===== config.mk =====
export PLATFORM = asap7
export DESIGN_NAME = pair_sum_stage
export DESIGN_NICKNAME = d
export VERILOG_FILES = /design/src/rtl/pair_sum_stage_pkg.sv /design/src/rtl/pair_skid_buf.sv /design/src/rtl/pair_sum_stage.sv
export SDC_FILE = /design/constraint.sdc
export NUM_CORES = 1
export LEC_CHECK = 0
export BUFFER_PORTS_ARGS = -buffer_cell BUFx2_ASAP7_75t_R
export CAP_MARGIN = 20
export CORE_AREA = 1.2 1.2 12 12.2
export CORNER = WC
export CTS_BUF_LIST = BUFx8_ASAP7_75t_R BUFx16f_ASAP7_75t_R
export DETAILED_ROUTE_END_ITERATION = 7
export DIE_AREA = 0 0 13.2 13.4
export PLACE_DENSITY = 0.78
export SLEW_MARGIN = 15
export SYNTH_ARGS = -nofsm -noshare
export SYNTH_HDL_FRONTEND = slang
export SYNTH_SLANG_ARGS = --single-unit

===== constraint.sdc =====
# times in ps, capacitances in fF
create_clock -name clk -period 672 [get_ports clk]
set_input_delay 134.4 -clock clk [delete_from_list [all_inputs] [get_ports clk]]
set_output_delay 134.4 -clock clk [all_outputs]
set_load 3 [all_outputs]

===== src/rtl/pair_sum_stage_pkg.sv =====
// Shared widths, bin_data field layout and entry types for the pair-sum path.
// The file readers and the APB master use the same definitions.
package pair_sum_stage_pkg;

    localparam int ADDR_W = 4;
    localparam int DATA_W = 16;
    localparam int SUM_W  = 17;
    localparam int PSEL_W = 2;
    localparam int BIN_W  = ADDR_W + DATA_W + PSEL_W;

    // bin_data layout: addr[21:18], data[17:2], psel[1:0]
    localparam int BIN_PSEL_LSB = 0;
    localparam int BIN_DATA_LSB = BIN_PSEL_LSB + PSEL_W;
    localparam int BIN_ADDR_LSB = BIN_DATA_LSB + DATA_W;

    typedef struct packed {
        logic [ADDR_W-1:0] addr;
        logic [SUM_W-1:0]  sum;
        logic [PSEL_W-1:0] psel;
    } pair_entry_t;

    typedef enum logic [1:0] {
        OCC_EMPTY = 2'd0,
        OCC_ONE   = 2'd1,
        OCC_TWO   = 2'd2
    } occ_state_t;

    // Build one buffer entry from a binary word and a decimal word.
    // Both operands are zero-extended so the carry lands in sum[16].
    function automatic pair_entry_t make_entry(input logic [BIN_W-1:0]  bin,
                                               input logic [DATA_W-1:0] dec);
        pair_entry_t e;
        e.addr = bin[BIN_ADDR_LSB +: ADDR_W];
        e.sum  = {1'b0, bin[BIN_DATA_LSB +: DATA_W]} + {1'b0, dec};
        e.psel = bin[BIN_PSEL_LSB +: PSEL_W];
        return e;
    endfunction

endpackage


===== src/rtl/pair_skid_buf.sv =====
// Two-entry in-order buffer with valid/ready on both sides.
// The head entry is always held in a register, so the output side is glitch-free
// and stays stable while the consumer stalls.
module pair_skid_buf
    import pair_sum_stage_pkg::*;
(
    input  logic        clk,
    input  logic        i_rst_n,
    input  logic        i_s_valid,
    output logic        o_s_ready,
    input  pair_entry_t i_s_entry,
    output logic        o_m_valid,
    input  logic        i_m_ready,
    output pair_entry_t o_m_entry,
    output logic [1:0]  o_occ
);

    occ_state_t  r_state;
    occ_state_t  w_next;
    pair_entry_t r_head;
    pair_entry_t r_tail;
    logic        w_push;
    logic        w_pop;
    logic        w_head_from_in;
    logic        w_head_from_tail;
    logic        w_tail_from_in;

    // A full buffer can still accept when the head leaves in the same cycle.
    assign o_s_ready = (r_state != OCC_TWO) || i_m_ready;
    assign o_m_valid = (r_state != OCC_EMPTY);
    assign o_m_entry = r_head;
    assign o_occ     = r_state;

    assign w_push = i_s_valid && o_s_ready;
    assign w_pop  = o_m_valid && i_m_ready;

    // Occupancy state register.
    always_ff @(posedge clk or negedge i_rst_n) begin
        if (!i_rst_n) begin
            r_state <= OCC_EMPTY;
        end else begin
            r_state <= w_next;
        end
    end

    // Next occupancy and which storage slots load this cycle.
    always_comb begin
        w_next           = r_state;
        w_head_from_in   = 1'b0;
        w_head_from_tail = 1'b0;
        w_tail_from_in   = 1'b0;
        case (r_state)
            OCC_EMPTY: begin
                if (w_push) begin
                    w_next         = OCC_ONE;
                    w_head_from_in = 1'b1;
                end
            end
            OCC_ONE: begin
                case ({w_push, w_pop})
                    2'b11: w_head_from_in = 1'b1;
                    2'b10: begin
                        w_next         = OCC_TWO;
                        w_tail_from_in = 1'b1;
                    end
                    2'b01: w_next = OCC_EMPTY;
                    default: w_next = OCC_ONE;
                endcase
            end
            OCC_TWO: begin
                if (w_pop) begin
                    w_head_from_tail = 1'b1;
                    if (w_push) begin
                        w_tail_from_in = 1'b1;
                    end else begin
                        w_next = OCC_ONE;
                    end
                end
            end
            default: w_next = OCC_EMPTY;
        endcase
    end

    // Entry storage; cleared on reset so the presented fields read zero.
    always_ff @(posedge clk or negedge i_rst_n) begin
        if (!i_rst_n) begin
            r_head <= '0;
            r_tail <= '0;
        end else begin
            if (w_head_from_in) begin
                r_head <= i_s_entry;
            end else if (w_head_from_tail) begin
                r_head <= r_tail;
            end
            if (w_tail_from_in) begin
                r_tail <= i_s_entry;
            end
        end
    end

endmodule


===== src/rtl/pair_sum_stage.sv =====
// Pops one word from each of the binary and decimal FIFOs together, adds the
// data fields, and presents {addr, sum, psel} to the APB master through a
// two-entry buffer. Pops are throttled so the buffer can never overflow.
module pair_sum_stage
    import pair_sum_stage_pkg::*;
(
    input  logic              clk,
    input  logic              rst,
    input  logic [BIN_W-1:0]  bin_data,
    input  logic              bin_empty,
    output logic              bin_rd_en,
    input  logic [DATA_W-1:0] dec_data,
    input  logic              dec_empty,
    output logic              dec_rd_en,
    output logic              m_valid,
    input  logic              m_ready,
    output logic [ADDR_W-1:0] m_addr,
    output logic [SUM_W-1:0]  m_wdata,
    output logic [PSEL_W-1:0] m_psel,
    output logic [15:0]       pair_count
);

    logic        r_armed;
    logic        r_inflight;
    logic [15:0] r_pair_count;
    logic [1:0]  w_occ;
    logic [2:0]  w_level;
    logic        w_xfer;
    logic        w_room;
    logic        w_pop;
    logic        w_s_ready;
    logic        w_capture;
    pair_entry_t w_in_entry;
    pair_entry_t w_head;

    // Entries already owned (buffered or in flight) minus the one leaving now
    // must leave space for the word this pop will deliver next cycle.
    assign w_level = {1'b0, w_occ} + {2'b00, r_inflight};
    assign w_room  = (w_level - {2'b00, w_xfer}) < 3'd2;
    assign w_pop   = r_armed && !bin_empty && !dec_empty && w_room;

    assign bin_rd_en = w_pop;
    assign dec_rd_en = w_pop;

    // FIFO read data is valid the cycle after the pop strobe.
    assign w_in_entry = make_entry(bin_data, dec_data);
    assign w_capture  = r_inflight && w_s_ready;

    assign w_xfer     = m_valid && m_ready;
    assign m_addr     = w_head.addr;
    assign m_wdata    = w_head.sum;
    assign m_psel     = w_head.psel;
    assign pair_count = r_pair_count;

    // Hold off popping for the first cycle after reset release.
    always_ff @(posedge clk or negedge rst) begin
        if (!rst) begin
            r_armed <= 1'b0;
        end else begin
            r_armed <= 1'b1;
        end
    end

    // Remember that read data arrives next cycle; reset discards it.
    always_ff @(posedge clk or negedge rst) begin
        if (!rst) begin
            r_inflight <= 1'b0;
        end else begin
            r_inflight <= w_pop;
        end
    end

    // Count entries handed to the master, wrapping at 16 bits.
    always_ff @(posedge clk or negedge rst) begin
        if (!rst) begin
            r_pair_count <= 16'd0;
        end else if (w_xfer) begin
            r_pair_count <= r_pair_count + 16'd1;
        end
    end

    pair_skid_buf u_buf (
        .clk       (clk),
        .i_rst_n   (rst),
        .i_s_valid (w_capture),
        .o_s_ready (w_s_ready),
        .i_s_entry (w_in_entry),
        .o_m_valid (m_valid),
        .i_m_ready (m_ready),
        .o_m_entry (w_head),
        .o_occ     (w_occ)
    );

endmodule


-- Yosys cells after proc, flatten, opt, wreduce, memory -nomap -nowiden
Cells that the tools add are included.
- shift-type cells: 0
- $mul: 0
- reduce and logical (&&, ||, !) cells: 13
- divide/modulo/power cells: 0
- bitwise logic cells: 0
- order comparisons: 1
- mux-type cells: 15
- add/subtract/negate cells: 4
- equality and inequality tests: 10
- operators with widths (operator ; count):
    $mux W23 ; 2
    $add A16 B16 Y17 ; 1
    $add A16 B1 Y16 const B ; 1
    $pmux W2 S3 ; 2
    $eq A2 B2 Y1 const B ; 3
    $logic_and A1 B1 Y1 ; 6
    $mux W1 ; 6
    $mux W2 ; 3
    $ne A2 B2 Y1 const B ; 3
    $eq A2 B1 Y1 const B ; 2
    $ne A2 B1 Y1 const B ; 2
    $pmux W1 S2 ; 2
    $reduce_and A4 Y1 ; 1
    $reduce_bool A2 Y1 ; 2
    $add A2 B1 Y3 ; 1
    $lt A3 B2 Y1 const B ; 1
    $sub A3 B1 Y3 ; 1
    $logic_not A1 Y1 ; 2
    $logic_not A2 Y1 ; 1
    $logic_or A1 B1 Y1 ; 1
- flip-flop bits (word level): 66
- latch bits: 0
- bits in writable memories: 0
- input bits: 43
- output and inout bits: 42
- ROM bits: 0
- memories: 0
- logic and storage cells: 53

-- Longest topological paths before layout
Gate-level depths: netlist (run 1).
- depth in word-level cells: 8
- depth in mapped cells: 8

-- By module
From an unflattened synthesis (run 1), not the netlist that was laid out.
- cells, all modules: 394
- area total of the unflattened synthesis: 57.154 sq um
- by module, submodules not included (module ; instances ; cells an instance ; area each (sq um)):
    pair_skid_buf ; 1 ; 220 ; 33.301
    pair_sum_stage ; 1 ; 174 ; 23.853

-- Least setup slack after synthesis (run 1)
Ideal clock, no wire load.
- path type: reg2reg
- start: reg u_buf.r_state[0], in the netlist u_buf.o_occ[0]
- end: reg r_pair_count[15], in the netlist pair_count[15]
- period minus slack after synthesis: 554.1 ps
- stages on the path, launching flop included: 8
- library setup time: 38.6 ps
- data arrival time: 515.5 ps
- data required time: 633.4 ps
- path slack: 117.9 ps
- path through: DFFASRHQNx1 -> AND2x4 -> OR5x1 -> BUFx6f -> OR4x2 -> OR4x2 -> OR3x1 -> XNOR2x1
- longest elaborated chain between the ends: 2
- ends and longest elaborated chain (item ; line ; text):
    start: declaration ; pair_skid_buf.sv:18 ; occ_state_t r_state;
    start signal: assignment ; pair_skid_buf.sv:42 ; r_state <= w_next;
    $reduce_bool A2 Y1 ; pair_skid_buf.sv:30 ; assign o_m_valid = (r_state != OCC_EMPTY);
    $logic_and A1 B1 Y1 ; pair_sum_stage.sv:49 ; assign w_xfer = m_valid && m_ready;
    end signal: assignment ; pair_sum_stage.sv:78 ; r_pair_count <= r_pair_count + 16'd1;
    end: declaration ; pair_sum_stage.sv:25 ; logic [15:0] r_pair_count;
Every way passes these cells.
A chain may end at the register's enable or synchronous reset.

-- Final worst setup path (run 1)
- start: reg u_buf.r_state[0], in the netlist u_buf.o_occ[0]
- end: out bin_rd_en
- longest elaborated chain between the ends: 5
- ends and longest elaborated chain (item ; line ; text):
    branches (longest 2 deep; another with $add A2 B1 Y3) ; n/a ;
    $sub A3 B1 Y3 * ; pair_sum_stage.sv:39 ; assign w_room = (w_level - {2'b00, w_xfer}) < 3'd2;
    $lt A3 B2 Y1 * ; pair_sum_stage.sv:39 ;
    $logic_and A1 B1 Y1 * ; pair_sum_stage.sv:40 ; assign w_pop = r_armed && !bin_empty && !dec_empty && w_room;
    end: declaration ; pair_sum_stage.sv:11 ; output logic bin_rd_en,
Mark *: on every way between the ends.

==> results of run 1 <==
[power groups by stage]
stage	registers [W]	clock network, W	logic [W]
2_1_floorplan	0.000145	0	0.000107
6_report	0.000147	0.0000749	0.000141
3_5_place_dp	0.000148	0	0.000142
4_1_cts	0.000147	0.0000755	0.000142
5_1_grt	0.000148	0.0000788	0.000148
3_3_place_gp	0.000148	0	0.000140
[flip-flops by register name (all words and copies together), names as in the netlist]
register / cells
u_buf.o_occ: 2
u_buf.o_m_entry: 23
r_armed: 1
r_inflight: 1
pair_count: 16
u_buf.r_tail: 23
[Yosys cell counts]
cell type	number
BUFx2	16
AOI211x1	1
OA211x2	18
OR4x1	4
AND4x1	5
XNOR2x2	16
AOI21x1	7
AOI22x1	4
XOR2x2	21
AO32x1	1
XNOR2x1	1
OA22x2	3
AND2x2	29
OR3x1	13
FAx1	1
OAI21x1	8
AND3x1	8
NAND3x1	4
BUFx6f	1
NOR3x1	1
NOR2x1	23
OR4x2	2
INVx1	51
OR2x2	8
OAI22x1	1
AND2x4	1
AO211x2	3
TIEHIx1	1
MAJx2	7
AND5x1	1
AO221x1	14
OA21x2	21
AO21x1	42
AO31x2	3
NAND2x1	26
DFFASRHQNx1	66
OR5x1	1
[cell families (layout without fill, tap and decap cells)]
family          count (synthesis)  after routing  synth area share, %
fa+ha+maj                       8              8                 1.81
simple gates                  126            126                 18.8
other cells                     1             67               0.0704
buf+inv                        68            157                 5.71
flops                          66             66                 40.3
compound gates                126            126                 23.5
xor+xnor                       38             38                 9.84
[stage by stage]
step           util (%)  std cells
2_1_floorplan         -        499
3_3_place_gp       62.6        652
3_5_place_dp       62.6        652
4_1_cts            64.4        668
5_1_grt            64.4        668
6_report           64.4        668
[final cells by class]
class,instances,area (µm²)
Tie cell,67,2.93
Tap cell,80,2.33
Multi-Input combinational cell,298,33.5
Inverter,51,2.23
Sequential cell,66,25.0
Clock buffer,9,1.57
Fill cell,660,41.3
Timing Repair Buffer,90,6.65
Clock inverter,7,0.554
[path summary, 6_finish.rpt]
| path | endpoint | slack (ps) | from |
|---|---|---|---|
| min in group asynchronous | pair_count[2]$_DFFE_PN0P_ | 98 | rst |
| max in group asynchronous | pair_count[4]$_DFFE_PN0P_ | 403 | rst |
| hold / removal | u_buf.o_occ[1]$_DFFE_PN0P_ | 85 | m_ready |
| hold reg to reg | u_buf.r_tail[3]$_DFFE_PN0P_ | 91 | u_buf.r_tail[3]$_DFFE_PN0P_ |
| setup reg to reg | pair_count[15]$_DFFE_PN0P_ | 135 | u_buf.o_occ[0]$_DFFE_PN0P_ |
| setup / recovery | bin_rd_en | 134 | u_buf.o_occ[0]$_DFFE_PN0P_ |
[placed cells by master (no fill, tap or decap), types with 14 or more instances in the layout]
cell and n:
BUFx2 86, TIEHIx1 67, DFFASRHQNx1 66, INVx1 52, AO21x1 42, AND2x2 29, NAND2x1 26, NOR2x1 23
OA21x2 21, XOR2x2 21, OA211x2 18, XNOR2x2 16, AO221x1 14
[metal layers]
metal | up-vias | wire length (µm)
M7 | - | 0
M6 | 0 | 0
M5 | 0 | 50
M4 | 52 | 121
M3 | 274 | 565
M2 | 2422 | 437
M1 | 1713 | -
==> summary.txt, run 1 <==
Outcome
  – Status: finished clean

Power
  – Worst vdd ir: 3.45 mV
  – Power, Total: 0.000362 W
  – Power Dens Cells: between 4000 and 5000 nW/µm²
  – Int Pwr: between 0.0002 and 0.00025 W
  – Sequential Power Share: between 40% and 50%
  – Sw Ratio: 34.3%
  – Sw Pwr: around 0.00012 W
  – Clk network pwr share: between 20% and 30%
  – Gate power share: about two fifths
  – Leak: around 680 nW

Logic synthesis
  – Synth top area cells: DFFASRHQNx1, AO21x1, XOR2x2
  – Largest area contributor in the netlist: DFFASRHQNx1
  – #FFs+latches synth: 66
  – Register area share after synthesis: about two fifths
  – Synth cell types: 37
  – Gate Count Post-Synth: roughly 430
  – Post-synth top area share: between 40 and 50%
  – Synth Cell Area: 62.1 µm²
  – Yosys warns: 1
  – Syn_area_per_cell: ~0.14 µm²

Die
  – Starting Density: a little over half
  – # rows: 40
  – Core Area: about 120 µm²
  – I/O pin count: between 80 and 90
  – Die Area: approximately 180 µm²
  – Die Y: 13.4 µm
  – Die width: roughly 13 µm

Critical path
  – Worst path top cell family by delay: flip-flops
  – Critical Path RT: 538 ps
  – Critical path type: flop to output port
  – Crit path buffers/inverters: 2
  – CP Depth: 5
  – CP max FO: 6
  – Worst setup EP type: output port
  – CP Launch Type: flop
  – Ordered list of cells on the worst path: INVx1, OA21x2, OR4x1, AOI21x1, BUFx2
  – Crit path largest cell delay: about 120 ps
  – Crit path DAT: 403 ps
  – Reg2Reg Depth: 6
  – CP max stage cell: DFFASRHQNx1

CTS
  – H-tree levels: 3
  – Num CTS Buffers: 9
  – Clk pin slew, worst setup/hold paths: approximately 24 ps
  – Sink Count: between 60 and 70
  – CTS root buf: BUFx8
  – Worst-skew pair later-pin latency: between 70 and 80 ps
  – CTS max path bufs: 2
  – Post-CTS setup buffers: 0
  – Hold-fix buffers, CTS: 0
  – CTS tree: built
  – PostCTS Resize Cnt: 0

STA
  – Max Clock Freq: approximately 1.9 GHz
  – Fin crit period: 538 ps
  – Endpoints failing setup: 0
  – WHS: ~85 ps
  – Final Max Tran Viols: 0
  – Setup_tns: 0 ps
  – Crit share post-route: around four fifths
  – RSZ-0062 raised after global routing: no
  – PnR worst setup slack: 134 ps
  – Worst slew pin tran: ~250 ps
  – Max_slew headroom: a little over a fifth
  – Clock skew: between 4 and 5 ps
  – Final Hold Fails: 0

GRT
  – Most used routing layer in global routing: M2
  – Maximum number of pins on one net before global-route repair: between 50 and 60
  – Overflow after GRT: 0
  – Total Routing Usage GR: under 10%
  – Vias in the first global route: around 4.3k
  – M3 Resource Use GR: around 16%
  – Grt M4 use: under 10%
  – First-pass GRT wire length: between 1.5 and 2 mm
  – Global routing usage on M2: between 15 and 20%

Route
  – Drt pass-1 iters: 3
  – Iteration-0 DRC Markers: 131
  – Vias: ~4.5k
  – Routed wire length: approximately 1.2 mm
  – Wirelength per Cell: 1.76 µm
  – ANT nets after route: 0
  – DRC: 0
  – Vias per std cell: about 6.7

Final layout
  – Final instance area: 74.8 µm²
  – N_diodes: 0
  – Syn-to-layout area delta: 20.4%
  – Layout Nets: ~630
  – Share of post-route cells with drive strength above 1: roughly 40%

Placed design
  – DP HPWL: approximately 910 µm
  – DP Worst Slack: ~110 ps
  – Placed Area: ~73 µm²
  – I/O Buffers: 84
  – GP Congestion: between 0.5 and 0.6

Worst hold path
  – Worst hold stages: 2
  – HP Class: input port to flop

Run
  – Max cap viols: 0
Note: power is estimated with default switching activity, not from simulation.
==> run 2, diff against run 1 <==
clock period = 502 ps   (was 672 ps; I/O delays follow)
==> run 2 against run 1 <==
  * Clock skew fell by 0.053 ps
  * Global-route usage rose by 0.24 points
  * Count of clock-buffer cells in the layout rose by 1
  * Wire length rose by 2.6%
  * Worst setup slack got worse by 120 ps
  * Clock power rose by 35%
  * Largest cell class unchanged
  * Highest routed layer unchanged
==> summary.txt, run 2 (synthesis gave the netlist of run 1 again) <==
Outcome
  – Status: finished clean

Placed design
  – DP Worst Slack: 14.1 ps (-92.7 ps)
  – I/O Buffers: 84 (unchanged)
  – DP HPWL: 951 µm (+4.2%)
  – GP Congestion: 0.546 (+2.7%)

GRT
  – Overflow after GRT: 0 (unchanged)
  – Vias in the first global route: 4179 (-1.8%)
  – Total Routing Usage GR: 8.40% (+0.24 points)
  – Maximum number of pins on one net before global-route repair: 41 (-24%)
  – First-pass GRT wire length: 1.98 mm (+1.9%)

Critical path
  – Critical Path RT: 402 ps (-136 ps)
  – Critical path type: flop to output port
  – Ordered list of cells on the worst path: BUFx3, INVx1, OA21x2, OR4x1, AOI21x1, BUFx3
  – Cell mode on critical path: BUFx3
  – Crit path buffers/inverters: 3 (+1)
  – Crit path DAT: 388 ps (-15 ps)
  – Crit path largest cell delay: 92 ps (-28 ps)
  – CP max stage cell: DFFASRHQNx1
  – Worst path top cell family by delay: flip-flops
  – CP Launch Type: flop
  – CP max FO: 3 (-3)
  – Worst setup EP type: output port

CTS
  – Hold-fix buffers, CTS: 0 (unchanged)
  – Clk pin slew, worst setup/hold paths: 22 ps (about the same)
  – Sink Count: 66 (unchanged)
  – H-tree levels: 3 (unchanged)
  – Num CTS Buffers: 9 (unchanged)
  – CTS max path bufs: 2 (unchanged)
  – CTS root buf: BUFx8
  – Worst-skew pair later-pin latency: 75 ps (about the same)
  – CTS tree: built

Final layout
  – Fin util: 65.6% (+1.2 points)
  – Syn-to-layout area delta: 22.6%
  – Fillers: 619 (-6.2%)
  – Commonest cells after routing, fill and taps aside: BUFx2, TIEHIx1, DFFASRHQNx1
  – Share of post-route cells with drive strength above 1: 42.1% (+1.7 points)
  – Most common cell after layout, fill and taps aside: BUFx2
  – N_diodes: 0 (unchanged)
  – Layout Nets: 643 (+2.6%)

STA
  – Worst slew pin tran: 189 ps (-61.3 ps)
  – Fin crit period: just under 500 ps
  – Clock skew: 4.13 ps (-0.0528 ps)
  – Max Clock Freq: roughly 2.0 GHz
  – RSZ-0062 raised after global routing: no
  – WHS: 53.7 ps (-31.7 ps)
  – Endpoints failing setup: 0 (unchanged)
  – PnR worst setup slack: 13.3 ps (-121 ps)
  – Crit share post-route: between 90% and 100%
  – Max_slew headroom: 40.9% (+19 points)
  – Final Max Tran Viols: 0 (unchanged)
  – Final Hold Fails: 0 (unchanged)

Route
  – Iteration-0 DRC Markers: 111 (-15%)
  – ANT nets after route: 0 (unchanged)
  – Vias: 4599 (+3.1%)
  – Routed wire length: 1.21 mm (+2.6%)
  – Drt pass-1 iters: 4 (+1)
  – Wirelength per Cell: 1.76 µm (+0.24%)
  – Vias per std cell: 6.72 (+0.68%)
  – DRC: 0 (unchanged)

Die
  – I/O pin count: 85 (unchanged)
  – Die Y: 13.4 µm (unchanged)
  – Die Area: 177 µm² (unchanged)
  – Core Area: 116 µm² (unchanged)
  – # rows: 40 (unchanged)
  – Starting Density: 53.5% (unchanged)
  – Die width: 13.2 µm (unchanged)

Power
  – Power Dens Cells: 6430 nW/µm² (+33%)
  – Leak: 710 nW (+4.2%)
  – Worst vdd ir: 4.98 mV (+44%)

Run
  – Max cap viols: 0 (unchanged)

Worst hold path
  – HP Class: input port to async pin
-- run 2: changes by cell type in the layout (fill, tap and decap cells not counted) --
| cell | change |
|---|---|
| INVx2 | +3 |
| BUFx2 | +11 |
| INVx3 | -1 |
| INVx4 | -1 |
| BUFx5 | -1 |
| BUFx8 | +1 |
| INVx6 | -1 |
| BUFx6f | +2 |
| INVx1 | -1 |
| BUFx3 | +4 |
-- run 2: where the power goes --
part           internal [W]  leakage [nW]  switching, W  total [W]
Sequential         0.000169           164     0.0000260   0.000195
Clock             0.0000558          38.3     0.0000449   0.000101
Combinational     0.0000998           508     0.0000937   0.000194
-- run 2: area by class of cell --
class	count	area, µm²	share of cell area, %
multi-input cells	298	33.5	44.0
flip-flops and latches	66	25.0	32.9
repair buffers	106	7.98	10.5
tie cells	67	2.93	3.85
well taps	80	2.33	3.06
inverters	51	2.25	2.95
clock buffers	10	1.75	2.30
clock inverters	6	0.394	0.517
-- run 2: worst register-to-register path: stages, from the launching register on --
cell and delay (ps):
DFFASRHQNx1 99, AND2x4 42, OR5x1 79, OR4x2 69
OR4x2 86, OR3x1 59, XNOR2x1 21
-- run 2: repair_timing --
action / 4_1_cts / 5_1_grt
setup buffers: 0 / 3
pin swaps: 0 / 0
gates resized for setup: 1 / 4
setup endpoints to repair: 2 / 2
-- run 2: per-layer routing --
| metal | track usage (%) | routed length (µm) | up-vias |
|---|---|---|---|
| M1 | - | - | 1746 |
| M2 | 19.0 | 451 | 2534 |
| M3 | 16.4 | 585 | 271 |
| M4 | 2.78 | 118 | 48 |
| M5 | 3.00 | 50 | 0 |
| M6 | 0 | 0 | 0 |
| M7 | 0 | 0 | - |
-- run 2: worst paths after layout --
check                                            start                             end  slack [ps]  depth (start not counted)
max                         u_buf.o_occ[0]$_DFFE_PN0P_                       bin_rd_en          13                          6
min                                                rst       pair_count[3]$_DFFE_PN0P_          54                          1
max reg2reg                 u_buf.o_occ[1]$_DFFE_PN0P_      pair_count[15]$_DFFE_PN0P_          16                          6
min reg2reg                u_buf.r_tail[3]$_DFFE_PN0P_     u_buf.r_tail[3]$_DFFE_PN0P_          87                          1
max in group asynchronous                          rst  u_buf.o_m_entry[6]$_DFFE_PN0P_         324                          2
min in group clk                           bin_data[1]     u_buf.r_tail[1]$_DFFE_PN0P_          57                          2
-- run 2: stage by stage --
stage                     setup TNS [ps]  power [W]  area [µm²]  std cells
after CTS                          -7.97   0.000491        75.9        681
after global placement                 0   0.000388        73.7        665
final                                  0   0.000489        76.1        684
after floorplan                     -100   0.000338        65.0        499
after global routing                   0   0.000507        76.1        684
after detailed placement               0   0.000391        73.7        665
